**src/rtl/dual_issue_ctrl_alu_pkg.sv**
```systemverilog
// Shared definitions for the dual-issue decode-to-execute slice:
// opcode and funct encodings, ALU-op classes, 4-bit ALU-control codes
// and the ID/EX control bundle.
package dual_issue_ctrl_alu_pkg;

    // Opcodes (inst[31:26])
    localparam logic [5:0] OP_RTYPE = 6'b000000;
    localparam logic [5:0] OP_ADDI  = 6'b001000;
    localparam logic [5:0] OP_BEQ   = 6'b000100;
    localparam logic [5:0] OP_BNE   = 6'b000101;
    localparam logic [5:0] OP_LW    = 6'b100011;
    localparam logic [5:0] OP_SW    = 6'b101011;

    // R-type funct codes (inst[5:0])
    localparam logic [5:0] FN_ADD = 6'b100000;
    localparam logic [5:0] FN_SUB = 6'b100010;
    localparam logic [5:0] FN_AND = 6'b100100;
    localparam logic [5:0] FN_OR  = 6'b100101;
    localparam logic [5:0] FN_XOR = 6'b100110;
    localparam logic [5:0] FN_NOR = 6'b100111;
    localparam logic [5:0] FN_SLT = 6'b101010;

    // ALU-control codes
    localparam logic [3:0] ALU_AND = 4'b0000;
    localparam logic [3:0] ALU_OR  = 4'b0001;
    localparam logic [3:0] ALU_ADD = 4'b0010;
    localparam logic [3:0] ALU_SUB = 4'b0110;
    localparam logic [3:0] ALU_SLT = 4'b0111;
    localparam logic [3:0] ALU_NOR = 4'b1100;
    localparam logic [3:0] ALU_XOR = 4'b1101;

    typedef enum logic [1:0] {
        AluOpAdd   = 2'b00,
        AluOpSub   = 2'b01,
        AluOpFunct = 2'b10,
        AluOpAnd   = 2'b11
    } aluop_e;

    // Control bundle held in the ID/EX register
    typedef struct packed {
        logic   regdst;
        logic   memread;
        logic   memwrite;
        aluop_e aluop;
        logic   regwrite;
        logic   regwrite1;
        logic   alusrc;
    } ctrl_t;

endpackage

```
**src/rtl/dual_issue_ctrl_alu_alu_core.sv**
```systemverilog
// ALU-control decode plus the W-bit ALU. Purely combinational.
// Ports:
//   aluop_i   ALU-op class from ID/EX
//   funct_i   R-type funct field from ID/EX
//   a_i, b_i  operands
//   aluctl_o  decoded 4-bit ALU control
//   result_o  ALU output
module dual_issue_ctrl_alu_alu_core
    import dual_issue_ctrl_alu_pkg::*;
#(
    parameter int unsigned W = 32
) (
    input  aluop_e         aluop_i,
    input  logic [5:0]     funct_i,
    input  logic [W-1:0]   a_i,
    input  logic [W-1:0]   b_i,
    output logic [3:0]     aluctl_o,
    output logic [W-1:0]   result_o
);

    always_comb begin
        aluctl_o = ALU_AND;
        case (aluop_i)
            AluOpAdd: aluctl_o = ALU_ADD;
            AluOpSub: aluctl_o = ALU_SUB;
            AluOpAnd: aluctl_o = ALU_AND;
            AluOpFunct: begin
                case (funct_i)
                    FN_ADD:  aluctl_o = ALU_ADD;
                    FN_SUB:  aluctl_o = ALU_SUB;
                    FN_AND:  aluctl_o = ALU_AND;
                    FN_OR:   aluctl_o = ALU_OR;
                    FN_XOR:  aluctl_o = ALU_XOR;
                    FN_NOR:  aluctl_o = ALU_NOR;
                    FN_SLT:  aluctl_o = ALU_SLT;
                    default: aluctl_o = ALU_AND;
                endcase
            end
            default: aluctl_o = ALU_AND;
        endcase
    end

    always_comb begin
        result_o = '0;
        case (aluctl_o)
            ALU_ADD: result_o = a_i + b_i;
            ALU_SUB: result_o = a_i - b_i;
            ALU_AND: result_o = a_i & b_i;
            ALU_OR:  result_o = a_i | b_i;
            ALU_XOR: result_o = a_i ^ b_i;
            ALU_NOR: result_o = ~(a_i | b_i);
            ALU_SLT: result_o = ($signed(a_i) < $signed(b_i)) ? W'(1) : '0;
            default: result_o = '0;
        endcase
    end

endmodule

```
**src/rtl/dual_issue_ctrl_alu_main_decoder.sv**
```systemverilog
// Main decoder for both issue slots. Purely combinational.
// Ports:
//   opcode_i    slot-0 opcode (R-type/ADDI/BEQ/BNE)
//   opcode1_i   slot-1 opcode (LW/SW)
//   ctrl_o      merged control bundle for the ID/EX register
//   branch_eq_o BEQ decoded
//   branch_ne_o BNE decoded
module dual_issue_ctrl_alu_main_decoder
    import dual_issue_ctrl_alu_pkg::*;
(
    input  logic [5:0] opcode_i,
    input  logic [5:0] opcode1_i,
    output ctrl_t      ctrl_o,
    output logic       branch_eq_o,
    output logic       branch_ne_o
);

    always_comb begin
        ctrl_o       = '0;
        ctrl_o.aluop = AluOpAdd;
        branch_eq_o  = 1'b0;
        branch_ne_o  = 1'b0;

        // Slot 0
        case (opcode_i)
            OP_RTYPE: begin
                ctrl_o.regdst   = 1'b1;
                ctrl_o.regwrite = 1'b1;
                ctrl_o.aluop    = AluOpFunct;
            end
            OP_ADDI: begin
                ctrl_o.regwrite = 1'b1;
                ctrl_o.alusrc   = 1'b1;
            end
            OP_BEQ: begin
                branch_eq_o  = 1'b1;
                ctrl_o.aluop = AluOpSub;
            end
            OP_BNE: begin
                branch_ne_o  = 1'b1;
                ctrl_o.aluop = AluOpSub;
            end
            default: ;
        endcase

        // Slot 1 decodes independently; both slots may assert together
        case (opcode1_i)
            OP_LW: begin
                ctrl_o.memread   = 1'b1;
                ctrl_o.regwrite1 = 1'b1;
            end
            OP_SW:   ctrl_o.memwrite = 1'b1;
            default: ;
        endcase
    end

endmodule

```
**src/rtl/dual_issue_ctrl_alu.sv**
```systemverilog
// Decode-to-execute slice of the dual-issue five-stage core.
// Decodes both slots, resolves branches in ID, holds the ID/EX register,
// runs the ALU in EX and registers its result into EX/MEM.
// Ports:
//   clk, rst_n           clock, async active-low reset
//   stall                inject a bubble into ID/EX control
//   flush                zero the EX/MEM result
//   opcode, opcode1      slot-0 / slot-1 opcodes
//   funct, rs_data, rt_data, seimm  slot-0 operand fields
//   branch_eq/ne, pcsrc  combinational branch decode and resolution
//   *_ex                 registered EX-stage control
//   aluctl_ex            combinational ALU control in EX
//   alu_result, alu_zero EX/MEM result and its zero flag
module dual_issue_ctrl_alu
    import dual_issue_ctrl_alu_pkg::*;
#(
    parameter int unsigned W = 32
) (
    input  logic         clk,
    input  logic         rst_n,
    input  logic         stall,
    input  logic         flush,
    input  logic [5:0]   opcode,
    input  logic [5:0]   opcode1,
    input  logic [5:0]   funct,
    input  logic [W-1:0] rs_data,
    input  logic [W-1:0] rt_data,
    input  logic [W-1:0] seimm,
    output logic         branch_eq,
    output logic         branch_ne,
    output logic         pcsrc,
    output logic         regdst_ex,
    output logic         memread_ex,
    output logic         memwrite_ex,
    output logic         regwrite_ex,
    output logic         regwrite1_ex,
    output logic [3:0]   aluctl_ex,
    output logic [W-1:0] alu_result,
    output logic         alu_zero
);

    ctrl_t        ctrl_d;
    ctrl_t        ctrl_q;
    logic [W-1:0] rs_q, rt_q, seimm_q;
    logic [5:0]   funct_q;
    logic [W-1:0] alu_b;
    logic [W-1:0] alu_out;
    logic [W-1:0] result_d, result_q;
    logic         zero_q;

    dual_issue_ctrl_alu_main_decoder u_main_decoder (
        .opcode_i    (opcode),
        .opcode1_i   (opcode1),
        .ctrl_o      (ctrl_d),
        .branch_eq_o (branch_eq),
        .branch_ne_o (branch_ne)
    );

    assign pcsrc = (branch_eq & (rs_data == rt_data)) | (branch_ne & (rs_data != rt_data));

    // ID/EX: a stall bubbles only the control; operands always advance
    always_ff @(posedge clk or negedge rst_n) begin
        if (!rst_n) begin
            ctrl_q  <= '0;
            rs_q    <= '0;
            rt_q    <= '0;
            seimm_q <= '0;
            funct_q <= '0;
        end else begin
            ctrl_q  <= stall ? '0 : ctrl_d;
            rs_q    <= rs_data;
            rt_q    <= rt_data;
            seimm_q <= seimm;
            funct_q <= funct;
        end
    end

    assign alu_b = ctrl_q.alusrc ? seimm_q : rt_q;

    dual_issue_ctrl_alu_alu_core #(
        .W (W)
    ) u_alu_core (
        .aluop_i  (ctrl_q.aluop),
        .funct_i  (funct_q),
        .a_i      (rs_q),
        .b_i      (alu_b),
        .aluctl_o (aluctl_ex),
        .result_o (alu_out)
    );

    assign result_d = flush ? '0 : alu_out;

    // EX/MEM: zero flag tracks the value actually captured (flushed or not)
    always_ff @(posedge clk or negedge rst_n) begin
        if (!rst_n) begin
            result_q <= '0;
            zero_q   <= 1'b0;
        end else begin
            result_q <= result_d;
            zero_q   <= (result_d == '0);
        end
    end

    assign regdst_ex    = ctrl_q.regdst;
    assign memread_ex   = ctrl_q.memread;
    assign memwrite_ex  = ctrl_q.memwrite;
    assign regwrite_ex  = ctrl_q.regwrite;
    assign regwrite1_ex = ctrl_q.regwrite1;
    assign alu_result   = result_q;
    assign alu_zero     = zero_q;

endmodule

```
**config.mk**
```make
export PLATFORM = asap7
export DESIGN_NAME = dual_issue_ctrl_alu
export DESIGN_NICKNAME = d
export VERILOG_FILES = /design/src/rtl/dual_issue_ctrl_alu_pkg.sv /design/src/rtl/dual_issue_ctrl_alu_alu_core.sv /design/src/rtl/dual_issue_ctrl_alu_main_decoder.sv /design/src/rtl/dual_issue_ctrl_alu.sv
export SDC_FILE = /design/constraint.sdc
export NUM_CORES = 1
export LEC_CHECK = 0
export ABC_AREA = 1
export BUFFER_PORTS_ARGS = -buffer_cell BUFx3_ASAP7_75t_R
export CORE_MARGIN = 1
export CORE_UTILIZATION = 37
export CORNER = BC
export DETAILED_ROUTE_END_ITERATION = 8
export PLACE_DENSITY = 0.56
export SYNTH_ARGS = -nofsm -noshare
export SYNTH_HDL_FRONTEND = slang
export SYNTH_SLANG_ARGS = --single-unit
```
**constraint.sdc**
```tcl
# times in ps, capacitances in fF
create_clock -name clk -period 820 [get_ports clk]
set_clock_uncertainty 20 [all_clocks]
set_input_delay 123 -clock clk [delete_from_list [all_inputs] [get_ports clk]]
set_output_delay 123 -clock clk [all_outputs]
set_load 2 [all_outputs]
```
==> impl_results.html, run 1 <==
<table>
<tr><th>Metric</th><th>Value</th></tr>
<tr><th colspan="2">Power</th></tr>
<tr><td>Max rail drop VDD</td><td>1308 uV</td></tr>
<tr><td>Switching fraction of total power</td><td>0.3703</td></tr>
<tr><td>Internal portion of total power</td><td>562.6 uW</td></tr>
<tr><td>Logic pwr share</td><td>0.344</td></tr>
<tr><td>Pwr dens</td><td>3779 mW/mm^2</td></tr>
<tr><td>P_sw</td><td>331.0 uW</td></tr>
<tr><td>Register share of total power</td><td>0.258</td></tr>
<tr><td>Leakage</td><td>129.4 nW</td></tr>
<tr><td>Post-layout total power</td><td>893.7 uW</td></tr>
<tr><td>Clock network fraction of design power</td><td>0.398</td></tr>
<tr><th colspan="2">Yosys</th></tr>
<tr><td>Post-synth cell types</td><td>41</td></tr>
<tr><td>Gate count after technology mapping</td><td>1759</td></tr>
<tr><td>Post-synth top area cell</td><td>DFFASRHQNx1</td></tr>
<tr><td>Fraction of post-synthesis cell area in the top cell type by area</td><td>0.2564</td></tr>
<tr><td>Synthesis-stage register bit count</td><td>141</td></tr>
<tr><td>Synthesis warning total</td><td>1</td></tr>
<tr><td>Proportion of synthesized flip-flops having asynchronous set or reset</td><td>1.000</td></tr>
<tr><td>Combined area of all synthesized cells</td><td>208.5 um^2</td></tr>
<tr><td>Synthesized area divided by synthesized cell count</td><td>0.1185 um^2</td></tr>
<tr><td>Synth area leaders</td><td>DFFASRHQNx1 (26%), NAND2x1 (13%), AOI21x1 (12%), OAI21x1 (10%), NOR2x1 (8.4%)</td></tr>
<tr><td>Seq/Total Area, Yosys</td><td>0.2564</td></tr>
<tr><td>Predominant post-synthesis flop cell</td><td>DFFASRHQNx1</td></tr>
<tr><th colspan="2">Timing</th></tr>
<tr><td>Worst max-slew margin expressed relative to the limit</td><td>0.1943</td></tr>
<tr><td>Min cycle time layout</td><td>580.8 ps</td></tr>
<tr><td>RSZ-0062 raised after global routing</td><td>false</td></tr>
<tr><td>Total negative setup slack</td><td>0 ps</td></tr>
<tr><td>Final max-slew violation count</td><td>0</td></tr>
<tr><td>Count of final hold-check violations</td><td>0</td></tr>
<tr><td>Worst slew pin tran</td><td>257.8 ps</td></tr>
<tr><td>Maximum clock rate</td><td>1.722 GHz</td></tr>
<tr><td>Setup Viol. Count Final</td><td>0</td></tr>
<tr><td>Share of the clock period used by the worst path</td><td>0.7083</td></tr>
<tr><th colspan="2">Floorplan</th></tr>
<tr><td>Total die area</td><td>662.3 um^2</td></tr>
<tr><td>Die W</td><td>25.74 um</td></tr>
<tr><td>Rows</td><td>87</td></tr>
<tr><td>Vertical die dimension</td><td>25.74 um</td></tr>
<tr><td>Effective utilization at floorplan</td><td>0.3743</td></tr>
<tr><td>Core Area</td><td>556.9 um^2</td></tr>
<tr><td># IOs</td><td>163</td></tr>
<tr><th colspan="2">Detailed routing</th></tr>
<tr><td>Drt initial violations</td><td>180</td></tr>
<tr><td>Via-to-Cell Ratio</td><td>7.061</td></tr>
<tr><td>Drt wl/cell</td><td>2.508 um</td></tr>
<tr><td>Via count</td><td>15753</td></tr>
<tr><td>First-pass DRT Iterations</td><td>4</td></tr>
<tr><td>M2 layer wirelength in the final routing</td><td>2429 um</td></tr>
<tr><td>Detail Route M4 WL</td><td>481 um</td></tr>
<tr><td>M3 wire length</td><td>2538 um</td></tr>
<tr><td>Antenna-violating nets left</td><td>0</td></tr>
<tr><td>Routed wire length</td><td>5595 um</td></tr>
<tr><td>Detailed-route DRC error count</td><td>0</td></tr>
<tr><th colspan="2">Critical path</th></tr>
<tr><td>Critical Path RT</td><td>844 ps</td></tr>
<tr><td>Critical path start-end classification</td><td>reg -&gt; reg</td></tr>
<tr><td>Cell repeated most along the worst path</td><td>NOR2x1</td></tr>
<tr><td>Element type at the critical path end</td><td>register</td></tr>
<tr><td>Data arrival, critical path</td><td>605 ps</td></tr>
<tr><td>Capture instance of the worst register-to-register path</td><td>alu_zero</td></tr>
<tr><td>R2R Path Start</td><td>ctrl_q[0]</td></tr>
<tr><td>Logic depth of the worst path, buffers included</td><td>24</td></tr>
<tr><td>Maximum single-stage delay on the critical path</td><td>54 ps</td></tr>
<tr><td>List of cells traversed by the critical path</td><td>BUFx6f -&gt; NAND2x2 -&gt; NAND2x1 -&gt; NOR2x1 -&gt; NOR2x2 -&gt; NOR2x1 -&gt; NAND2x1 -&gt; NOR2x1 -&gt; INVx1 -&gt; OAI21x1 -&gt; NOR2x1 -&gt; OA21x2 -&gt; FAx1 -&gt; NOR2x1 -&gt; AOI22x1 -&gt; OA21x2 -&gt; OAI21x1 -&gt; OAI21x1 -&gt; OAI21x1 -&gt; NOR2x1 -&gt; NAND3x1 -&gt; NOR2x1 -&gt; NAND2x1 -&gt; NOR2x1</td></tr>
<tr><td>Largest delay contributor family on the critical path</td><td>simple AND/OR/NAND/NOR gates</td></tr>
<tr><td>Worst-path cell with the longest stage delay</td><td>DFFASRHQNx1</td></tr>
<tr><td>Worst-case register-to-register setup slack</td><td>239 ps</td></tr>
<tr><td>Number of buffers and inverters on the critical path</td><td>2</td></tr>
<tr><td>Depth of the worst register-to-register path</td><td>24</td></tr>
<tr><td>Startpoint class of the critical path</td><td>register</td></tr>
<tr><td>Worst-path maximum fanout</td><td>70</td></tr>
<tr><th colspan="2">Clock network</th></tr>
<tr><td>Clock-pin slew of the registers on the worst-case setup and hold paths</td><td>12 ps</td></tr>
<tr><td>Number of CTS-inserted buffers</td><td>17</td></tr>
<tr><td>Clk buf depth</td><td>2</td></tr>
<tr><td>Number of cells upsized or downsized after cts</td><td>0</td></tr>
<tr><td>Clock latency of the later-clocked register in the worst-skew pair</td><td>84 ps</td></tr>
<tr><td>CTS tree</td><td>built</td></tr>
<tr><td>Buffer count from post-CTS setup fixing</td><td>0</td></tr>
<tr><td>Clk root buf</td><td>BUFx8</td></tr>
<tr><td>Number of H-tree levels</td><td>4</td></tr>
<tr><td>Num Clock Sinks</td><td>141</td></tr>
<tr><td>Hold buffer count at cts</td><td>0</td></tr>
<tr><th colspan="2">GRT</th></tr>
<tr><td>Overall fraction of global-route tracks in use</td><td>0.1032</td></tr>
<tr><td>Remaining global-route overflow</td><td>0</td></tr>
<tr><td>Wire length of the first global-routing pass</td><td>8299 um</td></tr>
<tr><td>Vias in the first global route</td><td>14188</td></tr>
<tr><td>Pin count of the biggest net entering global routing</td><td>87</td></tr>
<tr><th colspan="2">Finish</th></tr>
<tr><td>Ratio of cells with drive above 1 in the final layout</td><td>0.2066</td></tr>
<tr><td>Commonest cells after routing, fill and taps aside</td><td>NAND2x1 (309), INVx1 (297), AOI21x1 (209)</td></tr>
<tr><td>Diodes inserted</td><td>0</td></tr>
<tr><td>Layout Cell Area excl Fill</td><td>236.5 um^2</td></tr>
<tr><td>Count of filler cells inserted in the layout</td><td>2977</td></tr>
<tr><td>Final net count</td><td>2165</td></tr>
<tr><td>Synthesis-to-layout area growth</td><td>13.44%</td></tr>
<tr><td>Most common cell after layout, fill and taps aside</td><td>NAND2x1</td></tr>
<tr><th colspan="2">Hold path</th></tr>
<tr><td>Hold WC Path Type</td><td>in -&gt; reg</td></tr>
<tr><td>End point of the worst hold path</td><td>seimm_q[3]</td></tr>
<tr><td>Worst hold path depth</td><td>1</td></tr>
<tr><td>Hold_sp</td><td>seimm[3]</td></tr>
<tr><th colspan="2">Flow run</th></tr>
<tr><td>Max-capacitance violation count</td><td>0</td></tr>
<tr><th colspan="2">Placement</th></tr>
<tr><td>Cell area after placement</td><td>229.5 um^2</td></tr>
<tr><td>Placer's final routability congestion estimate</td><td>0.6036</td></tr>
<tr><td>Sum of net half-perimeters after detailed placement</td><td>4836 um</td></tr>
<tr><td>Port Buffer Count</td><td>162</td></tr>
<tr><th colspan="2">Status</th></tr>
<tr><td>Result of the run</td><td>finished, final reports clean</td></tr>
</table>
-- cell type report --
cell class / count / area (um^2) / share of cell area
flip-flops and latches: 141 / 53.45 / 0.2260
clock buffers: 24 / 6.342 / 0.02682
repair buffers: 167 / 14.73 / 0.06228
multi-input cells: 1273 / 136.6 / 0.5779
clock inverters: 7 / 0.6269 / 0.002651
well taps: 174 / 5.074 / 0.02146
tie cells: 141 / 6.167 / 0.02608
inverters: 304 / 13.43 / 0.05679
-- logic make-up (layout without fill, tap and decap cells) --
logic type               Yosys count  in the layout  share of synthesized area
XOR/XNOR                          37             37                    0.02847
flip-flops                       141            141                     0.2564
adder cells (fa/ha/maj)           26             26                    0.01707
AO/OA/AOI/OAI                    497            497                     0.2801
AND/OR/NAND/NOR                  713            713                     0.3299
buffers and inverters            344            502                    0.08785
other                              1            141                  0.0002098
-- how the worst max path moves through the flow --
stage	start	endpoint	slack, ps
4_1_cts	ctrl_q[4]	alu_zero	280
3_3_place_gp	ctrl_q[4]	alu_zero	297
3_5_place_dp	ctrl_q[4]	alu_zero	291
6_report	ctrl_q[0]	alu_zero	239
5_1_grt	ctrl_q[0]	alu_zero	230
2_1_floorplan	ctrl_q[0]	alu_zero	390
-- state kept, by name, summed over array words and instances (netlist names) --
name and count:
alu_result 32, alu_zero 1, ctrl_q 3, funct_q 6, memread_ex 1, memwrite_ex 1
regwrite_ex 1, rs_q 32, rt_q 32, seimm_q 32
-- per-stage QoR --
step | setup WS, ps | utilization | cells | hold slack [ps]
3_5_place_dp | 291.0 | 0.4121 | 2200 | 65.88
3_3_place_gp | 297.2 | 0.4121 | 2200 | 65.69
5_1_grt | 229.6 | 0.4246 | 2231 | 14.78
4_1_cts | 280.4 | 0.4246 | 2231 | 25.89
2_1_floorplan | 390.2 | - | 1899 | 54.78
6_report | 239.2 | 0.4246 | 2231 | 16.12
-- synthesized netlist by cell type, types with 8 or more instances --
cell / number
XNOR2x2: 22
AOI21x1: 209
NOR3x1: 12
NAND2x2: 24
OAI21x1: 185
OA21x2: 24
INVx1: 297
AOI221x1: 14
AND3x1: 16
NAND3x1: 32
XOR2x2: 15
NOR2x2: 26
DFFASRHQNx1: 141
AND4x1: 8
AND2x2: 66
AO21x1: 38
OR2x2: 14
NOR2x1: 199
BUFx2: 20
NAND2x1: 309
MAJx2: 24
-- power groups by stage --
stage               logic (mW)  registers, mW  clock network [mW]
finish                   0.307          0.231               0.356
global placement         0.306          0.234                   0
floorplan                0.238          0.232                   0
global route             0.322          0.232               0.369
CTS                      0.307          0.231               0.353
detailed placement       0.307          0.235                   0
-- metal layers --
| layer | vias up | track usage | share of wire |
|---|---|---|---|
| M4 | 115 | 0.02843 | 0.086 |
| M6 | 0 | 0 | 0.0014 |
| M3 | 822 | 0.1886 | 0.45 |
| M1 | 6044 | - | - |
| M2 | 8770 | 0.2647 | 0.43 |
| M5 | 2 | 0.02430 | 0.025 |
| M7 | - | 0 | 0 |
Note: power is estimated with default switching activity, not from simulation.
==> run 2: changes to the inputs <==
Settings changed: PLACE_DENSITY 0.56 to 0.58.
Clock period 820 ps to 470 ps, I/O delays scaled along.
==> run 2 against run 1 <==
Via count increased by 9.6%. Critical endpoint unchanged. Critical path type unchanged. Core utilization increased by 5.2 points. Sequential power rose by 74%. Total power increased by 81%. Clock power is 71% higher. Register-to-register slack worse by 230 ps. Sequential share of layout area fell by 2.5 points.
==> impl_results.html, run 2 (same netlist as run 1, synthesis figures left out) <==
<table>
<tr><th>Metric</th><th>Value</th></tr>
<tr><th colspan="2">Status</th></tr>
<tr><td>Result of the run</td><td>finished, final reports clean</td></tr>
<tr><th colspan="2">Clock network</th></tr>
<tr><td>Num Clock Sinks</td><td>141 (unchanged)</td></tr>
<tr><td>Clock-pin slew of the registers on the worst-case setup and hold paths</td><td>10 ps (-2 ps)</td></tr>
<tr><td>Number of H-tree levels</td><td>4 (unchanged)</td></tr>
<tr><td>Clk buf depth</td><td>2 (unchanged)</td></tr>
<tr><td>CTS tree</td><td>built</td></tr>
<tr><td>Clk root buf</td><td>BUFx8</td></tr>
<tr><td>Clock latency of the later-clocked register in the worst-skew pair</td><td>72 ps (-13 ps)</td></tr>
<tr><td>Number of CTS-inserted buffers</td><td>17 (unchanged)</td></tr>
<tr><th colspan="2">Floorplan</th></tr>
<tr><td>Rows</td><td>87 (unchanged)</td></tr>
<tr><td>Die W</td><td>25.74 um (unchanged)</td></tr>
<tr><td>Core Area</td><td>556.9 um^2 (unchanged)</td></tr>
<tr><td>Vertical die dimension</td><td>25.74 um (unchanged)</td></tr>
<tr><td>Total die area</td><td>662.3 um^2 (unchanged)</td></tr>
<tr><td># IOs</td><td>163 (unchanged)</td></tr>
<tr><td>Effective utilization at floorplan</td><td>0.3743 (unchanged)</td></tr>
<tr><th colspan="2">Hold path</th></tr>
<tr><td>Hold_sp</td><td>rt_data[3]</td></tr>
<tr><td>Worst hold path depth</td><td>3 (+2)</td></tr>
<tr><td>End point of the worst hold path</td><td>rt_q[3]</td></tr>
<tr><td>Hold WC Path Type</td><td>in -&gt; reg</td></tr>
<tr><th colspan="2">Power</th></tr>
<tr><td>Clock network fraction of design power</td><td>0.376 (-0.022)</td></tr>
<tr><td>Register share of total power</td><td>0.249 (-0.009)</td></tr>
<tr><td>Internal portion of total power</td><td>1.010 mW (+79%)</td></tr>
<tr><td>P_sw</td><td>605.5 uW (+83%)</td></tr>
<tr><td>Pwr dens</td><td>6086 mW/mm^2 (+61%)</td></tr>
<tr><td>Switching fraction of total power</td><td>0.3748 (+0.004482)</td></tr>
<tr><td>Max rail drop VDD</td><td>2595 uV (+98%)</td></tr>
<tr><td>Leakage</td><td>152.2 nW (+18%)</td></tr>
<tr><td>Logic pwr share</td><td>0.375 (+0.031)</td></tr>
<tr><th colspan="2">GRT</th></tr>
<tr><td>Remaining global-route overflow</td><td>0 (unchanged)</td></tr>
<tr><td>Pin count of the biggest net entering global routing</td><td>72 (-17%)</td></tr>
<tr><td>Overall fraction of global-route tracks in use</td><td>0.1069 (+0.003775)</td></tr>
<tr><td>Vias in the first global route</td><td>15525 (+9.4%)</td></tr>
<tr><td>Wire length of the first global-routing pass</td><td>8734 um (+5.2%)</td></tr>
<tr><th colspan="2">Timing</th></tr>
<tr><td>Worst max-slew margin expressed relative to the limit</td><td>0.4000 (+0.2056)</td></tr>
<tr><td>Final worst hold slack</td><td>2.667 ps (-13.46 ps)</td></tr>
<tr><td>Worst slew pin tran</td><td>192.0 ps (-65.80 ps)</td></tr>
<tr><td>Final critical-path setup slack</td><td>11.06 ps (-228.2 ps)</td></tr>
<tr><td>Min cycle time layout</td><td>458.9 ps (-121.8 ps)</td></tr>
<tr><td>Share of the clock period used by the worst path</td><td>0.9765 (+0.2682)</td></tr>
<tr><td>Setup Viol. Count Final</td><td>0 (unchanged)</td></tr>
<tr><td>Final max-slew violation count</td><td>0 (unchanged)</td></tr>
<tr><td>Count of final hold-check violations</td><td>0 (unchanged)</td></tr>
<tr><td>Maximum clock rate</td><td>2.179 GHz (+27%)</td></tr>
<tr><th colspan="2">Finish</th></tr>
<tr><td>Commonest cells after routing, fill and taps aside</td><td>NAND2x1 (302), INVx1 (294), BUFx3 (259)</td></tr>
<tr><td>Ratio of cells with drive above 1 in the final layout</td><td>0.3281 (+0.1215)</td></tr>
<tr><td>Synthesis-to-layout area growth</td><td>27.34%</td></tr>
<tr><td>Final net count</td><td>2514 (+16%)</td></tr>
<tr><td>Share of the core filled with cells</td><td>0.4767 (+0.05205)</td></tr>
<tr><td>Layout Cell Area excl Fill</td><td>265.4 um^2 (+12%)</td></tr>
<tr><td>Diodes inserted</td><td>0 (unchanged)</td></tr>
<tr><td>Most common cell after layout, fill and taps aside</td><td>NAND2x1</td></tr>
<tr><th colspan="2">Detailed routing</th></tr>
<tr><td>Via count</td><td>17267 (+9.6%)</td></tr>
<tr><td>Drt wl/cell</td><td>2.271 um (-9.5%)</td></tr>
<tr><td>Detailed-route DRC error count</td><td>0 (unchanged)</td></tr>
<tr><td>Via-to-Cell Ratio</td><td>6.695 (-5.2%)</td></tr>
<tr><td>Drt initial violations</td><td>244 (+36%)</td></tr>
<tr><td>First-pass DRT Iterations</td><td>4 (unchanged)</td></tr>
<tr><td>Routed wire length</td><td>5856 um (+4.7%)</td></tr>
<tr><td>Antenna-violating nets left</td><td>0 (unchanged)</td></tr>
<tr><th colspan="2">Flow run</th></tr>
<tr><td>Max-capacitance violation count</td><td>0 (unchanged)</td></tr>
<tr><th colspan="2">Critical path</th></tr>
<tr><td>Worst-path cell with the longest stage delay</td><td>DFFASRHQNx1</td></tr>
<tr><td>Capture instance of the worst register-to-register path</td><td>alu_zero</td></tr>
<tr><td>R2R Path Start</td><td>ctrl_q[0]</td></tr>
<tr><td>Number of buffers and inverters on the critical path</td><td>4 (+2)</td></tr>
<tr><td>Largest delay contributor family on the critical path</td><td>simple AND/OR/NAND/NOR gates</td></tr>
<tr><td>Logic depth of the worst path, buffers included</td><td>25 (+4.2%)</td></tr>
<tr><td>Worst-path maximum fanout</td><td>21 (-70%)</td></tr>
<tr><td>Data arrival, critical path</td><td>480 ps (-124 ps)</td></tr>
<tr><td>Element type at the critical path end</td><td>register</td></tr>
<tr><td>Critical path start-end classification</td><td>reg -&gt; reg</td></tr>
<tr><td>Cell repeated most along the worst path</td><td>NOR2x1</td></tr>
<tr><td>Startpoint class of the critical path</td><td>register</td></tr>
<tr><td>Depth of the worst register-to-register path</td><td>25 (+4.2%)</td></tr>
<tr><td>Maximum single-stage delay on the critical path</td><td>41 ps (-13 ps)</td></tr>
<tr><td>Critical Path RT</td><td>491 ps (-352 ps)</td></tr>
<tr><td>Worst-case register-to-register setup slack</td><td>11 ps (-228 ps)</td></tr>
<tr><th colspan="2">Placement</th></tr>
<tr><td>Sum of net half-perimeters after detailed placement</td><td>4914 um (+1.6%)</td></tr>
<tr><td>Worst Setup Slack post-DPL</td><td>16.42 ps (-274.6 ps)</td></tr>
<tr><td>Cell area after placement</td><td>235.0 um^2 (+2.4%)</td></tr>
<tr><td>Placer's final routability congestion estimate</td><td>0.6246 (+3.5%)</td></tr>
<tr><td>Port Buffer Count</td><td>162 (unchanged)</td></tr>
</table>
-- run 2: worst min-delay path: stages --
cell	delay (ps)
BUFx2	11
BUFx3	12
BUFx2	12
-- run 2: final cells by class --
type,count,area [um^2]
clock inverters,10,1.385
inverters,304,13.47
clock buffers,20,5.949
repair inverters,1,0.05832
flip-flops and latches,141,53.45
fillers,2887,291.4
multi-input cells,1273,137.4
repair buffers,515,42.49
well taps,174,5.074
tie cells,141,6.167
-- run 2: stage by stage --
step | TNS, ps | total power, mW | std cells
after global placement | 0 | 0.9530 | 2260
after detailed placement | 0 | 0.9567 | 2260
after floorplan | 0 | 0.8201 | 1899
final | 0 | 1.615 | 2579
after CTS | 0 | 1.603 | 2498
after global routing | -2.238 | 1.671 | 2579
-- run 2: repair_timing --
action / in CTS / in global routing
gates resized for setup: 0 / 31
setup endpoints to repair: 0 / 1
setup buffers: 0 / 47
hold endpoints to repair: 106 / 29
hold buffers: 208 / 32
-- run 2: how the worst max path moves through the flow --
| stage | slack, ps | endpoint | start |
|---|---|---|---|
| after floorplan | 40 | alu_zero | ctrl_q[0] |
| after global placement | 22 | alu_zero | ctrl_q[0] |
| after detailed placement | 16 | alu_zero | ctrl_q[0] |
| after CTS | 7 | alu_zero | ctrl_q[0] |
| after global routing | -2 | alu_zero | ctrl_q[0] |
| final | 11 | alu_zero | ctrl_q[0] |
-- run 2: power by group through the flow --
stage                     Combinational (mW)  Clock (mW)  Sequential, mW
after floorplan                        0.416           0           0.404
after global placement                 0.544           0           0.408
after detailed placement               0.548           0           0.409
after CTS                              0.586       0.614           0.402
after global routing                   0.633       0.633           0.404
final                                  0.605       0.608           0.402
-- run 2: routing by layer --
layer,up-vias,wire length [um],track usage
M7,-,0,0
M6,0,0,0
M5,0,145,0.02490
M4,107,532,0.02918
M3,908,2836,0.2105
M2,9511,2341,0.2567
M1,6741,-,-
==> run 3: changes to the inputs <==
Clock period 470 ps to 420 ps, I/O delays scaled along.
==> run 3 against run 2 <==
The flow now finishes with violations (setup timing). Die area is the same. Setup slack worse by 22 ps. Clock power is 10% higher. Critical endpoint unchanged. Largest power group is now combinational cells. Sequential cell count unchanged.
==> impl_results.html, run 3 (same netlist as run 1, synthesis figures left out) <==
<table>
<tr><th>Metric</th><th>Value</th></tr>
<tr><th colspan="2">Status</th></tr>
<tr><td>Result of the run</td><td>finished, violations left</td></tr>
<tr><td>Failing checks</td><td>setup timing</td></tr>
<tr><th colspan="2">Timing</th></tr>
<tr><td>Final max-slew violation count</td><td>0 (unchanged)</td></tr>
<tr><td>Share of the clock period used by the worst path</td><td>1.026 (+0.04917)</td></tr>
<tr><td>Worst max-slew margin expressed relative to the limit</td><td>0.5726 (+0.1727)</td></tr>
<tr><td>Final critical-path setup slack</td><td>-10.77 ps (-21.83 ps)</td></tr>
<tr><td>Final worst hold slack</td><td>2.709 ps (+0.04211 ps)</td></tr>
<tr><td>Total negative setup slack</td><td>-10.77 ps (-10.77 ps)</td></tr>
<tr><td>Maximum clock rate</td><td>2.321 GHz (+6.5%)</td></tr>
<tr><td>Worst slew pin tran</td><td>136.8 ps (-55.26 ps)</td></tr>
<tr><td>Setup Viol. Count Final</td><td>1 (+1)</td></tr>
<tr><td>Count of final hold-check violations</td><td>0 (unchanged)</td></tr>
<tr><td>RSZ-0062 raised after global routing</td><td>true</td></tr>
<tr><td>Min cycle time layout</td><td>430.8 ps (-28.17 ps)</td></tr>
<tr><th colspan="2">Placement</th></tr>
<tr><td>Port Buffer Count</td><td>162 (unchanged)</td></tr>
<tr><td>Count of placed standard cells including taps</td><td>2418 (+7.0%)</td></tr>
<tr><td>Cell area after placement</td><td>249.5 um^2 (+6.2%)</td></tr>
<tr><td>Sum of net half-perimeters after detailed placement</td><td>5018 um (+2.1%)</td></tr>
<tr><td>Worst Setup Slack post-DPL</td><td>-10.72 ps (-27.14 ps)</td></tr>
<tr><td>Placer's final routability congestion estimate</td><td>0.6056 (-3.0%)</td></tr>
<tr><th colspan="2">Finish</th></tr>
<tr><td>Synthesis-to-layout area growth</td><td>36.85%</td></tr>
<tr><td>Commonest cells after routing, fill and taps aside</td><td>BUFx3 (404), BUFx2 (309), NAND2x1 (307)</td></tr>
<tr><td>Most common cell after layout, fill and taps aside</td><td>BUFx3</td></tr>
<tr><td>Final net count</td><td>2740 (+9.0%)</td></tr>
<tr><td>Ratio of cells with drive above 1 in the final layout</td><td>0.3818 (+0.05377)</td></tr>
<tr><td>Number of cells in the finished layout apart from fillers</td><td>2806 (+8.8%)</td></tr>
<tr><td>Share of the core filled with cells</td><td>0.5123 (+0.03558)</td></tr>
<tr><td>Layout Cell Area excl Fill</td><td>285.3 um^2 (+7.5%)</td></tr>
<tr><td>Diodes inserted</td><td>0 (unchanged)</td></tr>
<tr><td>Count of filler cells inserted in the layout</td><td>2844 (-1.5%)</td></tr>
<tr><th colspan="2">Clock network</th></tr>
<tr><td>Clk buf depth</td><td>2 (unchanged)</td></tr>
<tr><td>Num Clock Sinks</td><td>141 (unchanged)</td></tr>
<tr><td>Clock-pin slew of the registers on the worst-case setup and hold paths</td><td>14 ps (+4 ps)</td></tr>
<tr><td>Clk root buf</td><td>BUFx8</td></tr>
<tr><td>Clock latency of the later-clocked register in the worst-skew pair</td><td>74 ps (+2 ps)</td></tr>
<tr><td>Number of H-tree levels</td><td>4 (unchanged)</td></tr>
<tr><td>CTS tree</td><td>built</td></tr>
<tr><td>Number of CTS-inserted buffers</td><td>17 (unchanged)</td></tr>
<tr><th colspan="2">GRT</th></tr>
<tr><td>Overall fraction of global-route tracks in use</td><td>0.1141 (+0.007163)</td></tr>
<tr><td>Pin count of the biggest net entering global routing</td><td>57 (-21%)</td></tr>
<tr><td>Wire length of the first global-routing pass</td><td>9381 um (+7.4%)</td></tr>
<tr><td>Vias in the first global route</td><td>16975 (+9.3%)</td></tr>
<tr><td>Remaining global-route overflow</td><td>0 (unchanged)</td></tr>
<tr><th colspan="2">Critical path</th></tr>
<tr><td>Data arrival, critical path</td><td>452 ps (-29 ps)</td></tr>
<tr><td>Startpoint class of the critical path</td><td>register</td></tr>
<tr><td>Maximum single-stage delay on the critical path</td><td>49 ps (+8 ps)</td></tr>
<tr><td>Critical Path RT</td><td>441 ps (-51 ps)</td></tr>
<tr><td>Cell repeated most along the worst path</td><td>NOR2x1</td></tr>
<tr><td>Element type at the critical path end</td><td>register</td></tr>
<tr><td>Worst-path maximum fanout</td><td>8 (-62%)</td></tr>
<tr><td>Critical path start-end classification</td><td>reg -&gt; reg</td></tr>
<tr><td>Number of buffers and inverters on the critical path</td><td>4 (unchanged)</td></tr>
<tr><td>Worst-path cell with the longest stage delay</td><td>DFFASRHQNx1</td></tr>
<tr><td>Largest delay contributor family on the critical path</td><td>compound AO/OA/AOI/OAI gates</td></tr>
<tr><th colspan="2">Detailed routing</th></tr>
<tr><td>Drt initial violations</td><td>257 (+5.3%)</td></tr>
<tr><td>First-pass DRT Iterations</td><td>5 (+1)</td></tr>
<tr><td>Routed wire length</td><td>6163 um (+5.2%)</td></tr>
<tr><td>Drt wl/cell</td><td>2.196 um (-3.3%)</td></tr>
<tr><td>Via count</td><td>18437 (+6.8%)</td></tr>
<tr><td>Via-to-Cell Ratio</td><td>6.571 (-1.9%)</td></tr>
<tr><td>Detailed-route DRC error count</td><td>0 (unchanged)</td></tr>
<tr><td>Antenna-violating nets left</td><td>0 (unchanged)</td></tr>
<tr><th colspan="2">Power</th></tr>
<tr><td>Post-layout total power</td><td>1.858 mW (+15%)</td></tr>
<tr><td>Leakage</td><td>173.3 nW (+14%)</td></tr>
<tr><td>Pwr dens</td><td>6515 mW/mm^2 (+7.1%)</td></tr>
<tr><td>Max rail drop VDD</td><td>2879 uV (+11%)</td></tr>
<tr><th colspan="2">Floorplan</th></tr>
<tr><td>Effective utilization at floorplan</td><td>0.3743 (unchanged)</td></tr>
<tr><td>Total die area</td><td>662.3 um^2 (unchanged)</td></tr>
<tr><td>Die W</td><td>25.74 um (unchanged)</td></tr>
<tr><td># IOs</td><td>163 (unchanged)</td></tr>
<tr><td>Vertical die dimension</td><td>25.74 um (unchanged)</td></tr>
<tr><td>Core Area</td><td>556.9 um^2 (unchanged)</td></tr>
<tr><td>Rows</td><td>87 (unchanged)</td></tr>
<tr><th colspan="2">Hold path</th></tr>
<tr><td>Hold WC Path Type</td><td>in -&gt; reg</td></tr>
<tr><th colspan="2">Flow run</th></tr>
<tr><td>Max-capacitance violation count</td><td>0 (unchanged)</td></tr>
</table>
run 3: changes by cell type in the layout (fill, tap and decap cells not counted), sizes merged:
cell     before  now
BUF         535  762
INV         313  314
CKINVDC       2    1
run 3: cell type report:
cell class / instances / area (um^2) / area share
multi-input cells: 1273 / 136.9 / 0.4800
repair buffers: 742 / 63.28 / 0.2218
flip-flops and latches: 141 / 53.45 / 0.1874
inverters: 304 / 13.44 / 0.04713
tie cells: 141 / 6.167 / 0.02162
clock buffers: 20 / 5.686 / 0.01993
well taps: 174 / 5.074 / 0.01779
clock inverters: 11 / 1.225 / 0.004293
run 3: tightest hold or removal path: stages:
cell and delay, ps:
BUFx3 10, AND4x1 11, AND4x1 11, BUFx2 13
run 3: report_power, final:
group | leakage, nW | switching [mW] | internal, mW
combinational | 150 | 0.413 | 0.327
clock | 6.46 | 0.260 | 0.409
sequential | 16.4 | 0.0274 | 0.422
total | 173 | 0.701 | 1.16
run 3: worst paths after layout:
check / cells past startpoint / start / end / slack, ps
min in group asynchronous: 2 / rst_n / rt_q[29] / 5
worst min register to register: 5 / rs_q[1] / alu_result[1] / 66
worst min-delay path: 4 / opcode1[1] / memread_ex / 3
worst max register to register: 25 / ctrl_q[0] / alu_zero / -11
worst max-delay path: 25 / ctrl_q[0] / alu_zero / -11
max in group asynchronous: 3 / rst_n / rs_q[1] / 274
run 3: per-layer routing:
| metal | routed length [um] | vias up | GRT usage |
|---|---|---|---|
| M3 | 2964 | 1030 | 0.2255 |
| M6 | 0 | 0 | 0 |
| M2 | 2461 | 10095 | 0.2774 |
| M4 | 573 | 118 | 0.02484 |
| M7 | 0 | - | 0 |
| M5 | 163 | 0 | 0.02809 |
| M1 | - | 7194 | - |
run 3: timing repair:
| action | in CTS | in global routing |
|---|---|---|
| endpoints found under the hold margin | 131 | 9 |
| hold buffers | 298 | 9 |
| resized for setup | 20 | 2 |
| setup buffers | 39 | 8 |
| cloned | 3 | 0 |
| endpoints found under the setup margin | 1 | 1 |
| pin swaps | 23 | 17 |
